### src/rtl/write_back_regfile.sv
// Write-back stage with the architectural register file.
// Retires one instruction per cycle: it writes valE/valM to their destination
// registers and counts the retirement. A non-AOK status freezes the machine
// until reset. Read ports are combinational and never bypass same-cycle data.
module write_back_regfile #(
   parameter int NREG = 15
) (
   input  logic        clk_i,
   input  logic        rst_n_i,
   input  logic        valid_i,
   input  logic [3:0]  icode_i,
   input  logic [2:0]  stat_i,
   input  logic        dmem_error_i,
   input  logic [63:0] valE_i,
   input  logic [63:0] valM_i,
   input  logic [3:0]  dstE_i,
   input  logic [3:0]  dstM_i,
   input  logic [3:0]  srcA_i,
   input  logic [3:0]  srcB_i,
   output logic [63:0] valA_o,
   output logic [63:0] valB_o,
   output logic [2:0]  stat_o,
   output logic        halted_o,
   output logic [63:0] retired_o
);

   typedef enum logic [2:0] {
      STAT_AOK = 3'd1,
      STAT_HLT = 3'd2,
      STAT_ADR = 3'd3,
      STAT_INS = 3'd4
   } stat_e;

   localparam logic [3:0] RNONE = 4'hF;

   logic [63:0] regs_q [NREG];
   logic [63:0] regs_d [NREG];
   stat_e       stat_q;
   stat_e       stat_d;
   logic [63:0] retired_q;
   logic [63:0] retired_d;

   logic [2:0]  eff_stat;
   logic        halted;
   logic        retire;
   logic        fault;

   // icode is informational only; halting relies on the upstream status.
   logic        unused_icode;
   assign unused_icode = ^icode_i;

   // An id addresses a real register only if it is not RNONE and in range.
   function automatic logic id_ok(input logic [3:0] id);
      return (id != RNONE) && (int'(id) < NREG);
   endfunction

   // Decide whether this cycle retires, faults, or does nothing.
   always_comb begin
      eff_stat = (valid_i && dmem_error_i) ? STAT_ADR : stat_i;
      halted   = (stat_q != STAT_AOK);
      retire   = valid_i && !halted && (eff_stat == STAT_AOK);
      fault    = valid_i && !halted && (eff_stat != STAT_AOK);
   end

   // Next-state for registers, status and retirement counter; valM is applied
   // after valE so that the memory result wins when both target one register.
   always_comb begin
      regs_d    = regs_q;
      stat_d    = stat_q;
      retired_d = retired_q;
      if (retire) begin
         if (id_ok(dstE_i)) regs_d[dstE_i] = valE_i;
         if (id_ok(dstM_i)) regs_d[dstM_i] = valM_i;
         retired_d = retired_q + 64'd1;
      end else if (fault) begin
         case (eff_stat)
            STAT_HLT: stat_d = STAT_HLT;
            STAT_ADR: stat_d = STAT_ADR;
            STAT_INS: stat_d = STAT_INS;
            default:  stat_d = STAT_INS;
         endcase
      end
   end

   // State registers; reset clears everything immediately, dropping any
   // write that was about to happen.
   always_ff @(posedge clk_i or negedge rst_n_i) begin
      if (!rst_n_i) begin
         regs_q    <= '{default: '0};
         stat_q    <= STAT_AOK;
         retired_q <= '0;
      end else begin
         regs_q    <= regs_d;
         stat_q    <= stat_d;
         retired_q <= retired_d;
      end
   end

   // Combinational read ports; RNONE and out-of-range ids read as zero.
   always_comb begin
      valA_o = id_ok(srcA_i) ? regs_q[srcA_i] : '0;
      valB_o = id_ok(srcB_i) ? regs_q[srcB_i] : '0;
   end

   assign stat_o    = stat_q;
   assign halted_o  = (stat_q != STAT_AOK);
   assign retired_o = retired_q;

endmodule

### config.mk
export PLATFORM = asap7
export DESIGN_NAME = write_back_regfile
export DESIGN_NICKNAME = d
export VERILOG_FILES = /design/src/rtl/write_back_regfile.sv
export SDC_FILE = /design/constraint.sdc
export NUM_CORES = 2
export LEC_CHECK = 0
export BUFFER_PORTS_ARGS = -buffer_cell BUFx3_ASAP7_75t_R
export CAP_MARGIN = 5
export CORE_AREA = 2 2 57.1 43.6
export CORNER = WC
export DETAILED_ROUTE_END_ITERATION = 12
export DIE_AREA = 0 0 59.1 45.6
export MAX_ROUTING_LAYER = M5
export PLACE_DENSITY = 0.76
export SYNTH_ARGS = -nofsm -noshare
export SYNTH_HDL_FRONTEND = slang
export SYNTH_SLANG_ARGS = --single-unit
### constraint.sdc
# times in ps, capacitances in fF
create_clock -name clk_i -period 1050 [get_ports clk_i]
set_input_delay 210 -clock clk_i [delete_from_list [all_inputs] [get_ports clk_i]]
set_output_delay 210 -clock clk_i [all_outputs]
set_load 1 [all_outputs]
==> flow_summary_export.csv <==
group,metric,value,unit
status,status,"finished clean",
timing,final_max_slew_viol_count,0,
clock_network,root_buffer,"BUFx16f",
placement,gp_congestion,0.679,
cells_and_area,nets,10200,
synth,yosysSeqAreaShare,34.4,%
clock_network,numCtsBuffers,59,
cells_and_area,multi_input_area,650,µm²
synth,ys_types,28,
power_and_ir_drop,irDropWorstVdd,1590,µV
synth,yosysWarnings,1,
timing,max-slew-margin-rel,7.17,%
cells_and_area,drive_above_1_share,35.9,%
setup_path,worstSetupPathType,"input port to primary output",
setup_path,cp-end-kind,"primary output",
detailed_routing,avgViaCountPerCell,9.44,
die,ios,351,
cells_and_area,area_growth_syn_to_layout,6.53,%
detailed_routing,drt_wl_total,39.1,mm
synth,yosys.area.top_type,"DFFASRHQNx1",
die,core-area,2270,µm²
setup_path,path_cells,"BUFx12f > INVx4 > BUFx5 > OA211x2 > OR3x1 > OA211x2 > AO21x1 > BUFx3",
timing,max_freq,1030,MHz
placement,dpl.hpwl,22.6,mm
synth,ys.flop_type,"DFFASRHQNx1",
clock_network,ctsHoldBuffers,0,
cells_and_area,fill_cells,11500,
global_route,grt_pass1_vias,82100,
die,die-area,2690,µm²
timing,fin_setup_tns,0,ps
global_route,grt_pass1_wl,54.5,mm
clock_network,cts_tree,"done",
global_route,gr-usage-all-layers,21.5,%
detailed_routing,ant_nets,0,
synth,synthMostInstantiatedCell,"AO21x1",
timing,min_period_over_period,92.2,%
clock_network,clock_path_buffers,3,
run,drv_cap,0,
global_route,overflow,0,
clock_network,htreeDepth,2,
timing,hold_viol,0,
clock_network,cts_post_setup_buffers_inserted,0,
setup_path,cp_slowest_cell,"BUFx5",
synth,synthArstFlopShare,100,%
die,die_w,59.1,µm
clock_network,clk_latency,140,ps
detailed_routing,drt_pass1_iterations,7,
setup_path,cp_data_required_time,840,ps
timing,rsz0062_at_grt,"false",
detailed_routing,drt_iter0_drc,3245,
timing,period_minus_slack,968,ps
setup_path,cp.arrival,758,ps
synth,synth_cells,9336,
detailed_routing,wire_per_inst,3.72,µm
synth,yosys-top-cells-count,"AO21x1, NAND2x1, OA21x2",
cells_and_area,diodes,0,
synth,avgSynthCellArea,0.121,µm²
power_and_ir_drop,p_per_area,1760,nW/µm²
setup_path,rr_worst_depth,8,
setup_path,cp_max_fo,62,
detailed_routing,vias,99400,
clock_network,cts.sinks,1027,
detailed_routing,drc,0,
timing,tightestPinTransition,297,ps
die,die_h,45.6,µm
clock_network,clkTransAtPathRegs,25,ps
setup_path,crit_top_cell,"OA211x2",
synth,syn_area,1130,µm²
synth,yosys_register_bits,1027,
synth,synthTopCellsByArea,"DFFASRHQNx1, AO21x1, OA21x2, NAND2x1, OA211x2",
global_route,grt_max_degree,82,
timing,fin_skew,16.8,ps
synth,yosys.area.top_type_share,34.4,%
clock_network,cts-resized-gates,0,
placement,port_buffers,346,
die,start_util,49.8,%
setup_path,crit_path_max_incr_delay,92,ps
placement,dp_slack,128,ps
cells_and_area,final-seq-area,389,µm²
power_and_ir_drop,p_leak,14500,nW
timing,worst_slack,82.3,ps
die,num_rows,153,
min_path,hp-class,"input port to asynchronous set/reset pin",
setup_path,cp-start-kind,"input port",
timing,setup_viol,0,
## cells in the final DEF (no fill, tap or decap), types with 5 or more instances in the layout
| cell | synthesis | routed |
|---|---|---|
| AO21x2 | 0 | 6 |
| INVx1 | 488 | 480 |
| BUFx8 | 0 | 18 |
| AO21x1 | 1892 | 1886 |
| BUFx6f | 1 | 34 |
| OA21x2 | 1089 | 1089 |
| XNOR2x2 | 57 | 57 |
| OR3x1 | 296 | 296 |
| TIEHIx1 | 1 | 1027 |
| OAI22x1 | 128 | 128 |
| OR4x1 | 61 | 61 |
| AND3x1 | 136 | 136 |
| BUFx3 | 10 | 390 |
| OR2x2 | 11 | 11 |
| BUFx5 | 0 | 67 |
| BUFx2 | 972 | 91 |
| INVx4 | 0 | 13 |
| BUFx10 | 0 | 9 |
| NOR2x1 | 149 | 149 |
| DFFASRHQNx1 | 1027 | 1027 |
| INVx3 | 0 | 6 |
| OR5x1 | 17 | 17 |
| BUFx16f | 0 | 5 |
| BUFx24 | 0 | 56 |
| OA211x2 | 768 | 768 |
| AND2x2 | 974 | 974 |
| NAND2x1 | 1233 | 1233 |
## cell type report
| type | instances | area share [%] |
|---|---|---|
| Tie cell | 1027 | 3.72 |
| Multi-Input combinational cell | 6834 | 53.9 |
| Timing Repair Buffer | 586 | 4.55 |
| Sequential cell | 1027 | 32.3 |
| Inverter | 488 | 1.80 |
| Clock inverter | 14 | 0.120 |
| Tap cell | 461 | 1.11 |
| Clock buffer | 91 | 2.58 |
## through the flow
step / utilization (%) / instances / area [µm²] / total power, mW / hold slack, ps
after floorplan: - / 10400 / 1180 / 1.13 / 89.2
after global placement: 51.7 / 10400 / 1170 / 1.25 / 93.0
after detailed placement: 51.7 / 10400 / 1170 / 1.25 / 94.1
after CTS: 53.1 / 10500 / 1210 / 2.10 / 55.6
after global routing: 53.1 / 10500 / 1210 / 2.16 / 62.1
final: 53.1 / 10500 / 1210 / 2.12 / 67.4
## worst paths after layout
check	end	start	slack, ps
worst max-delay path	valA_o[57]	srcA_i[1]	82
worst min-delay path	regs_q[74]	rst_n_i	67
worst max register to register	regs_q[416]	stat_o[2]	343
worst min register to register	stat_o[2]	stat_o[2]	93
max in group asynchronous	regs_q[178]	rst_n_i	609
min in group clk_i	stat_o[2]	stat_o[2]	93
## metal layers
layer | vias to the layer above | track usage [%] | routed length [µm] | share of wire, %
M7 | - | - | 0 | 0
M2 | 53400 | 38.1 | 10900 | 28
M1 | 32300 | - | - | -
M4 | 1305 | 6.88 | 8710 | 22
M3 | 12300 | 32.6 | 18000 | 46
M6 | 0 | - | 0 | 0
M5 | 0 | 3.48 | 1510 | 3.9
## worst max-delay path, delay by kind of cell
kind | cells | cell delay [ps]
buffers and inverters | 4 | 250
AO/OA/AOI/OAI | 3 | 184
AND/OR/NAND/NOR | 1 | 51
## kinds of logic after synthesis
group	share of synthesized area [%]
compound gates	34.0
simple gates	22.5
buf+inv	8.25
flops	34.4
xor+xnor	0.869
other cells	0.00386
## power by group
| part | switching [mW] | internal (mW) | leakage, nW |
|---|---|---|---|
| Combinational | 0.278 | 0.229 | 11200 |
| Clock | 0.349 | 0.523 | 705 |
| Sequential | 0.0198 | 0.708 | 2600 |
| Total | 0.647 | 1.46 | 14500 |
## registers in the layout, indices dropped and copies added (netlist names)
register	flops
retired_o	64
regs_q	960
stat_o	3
Power figures use the tool's default switching activity.
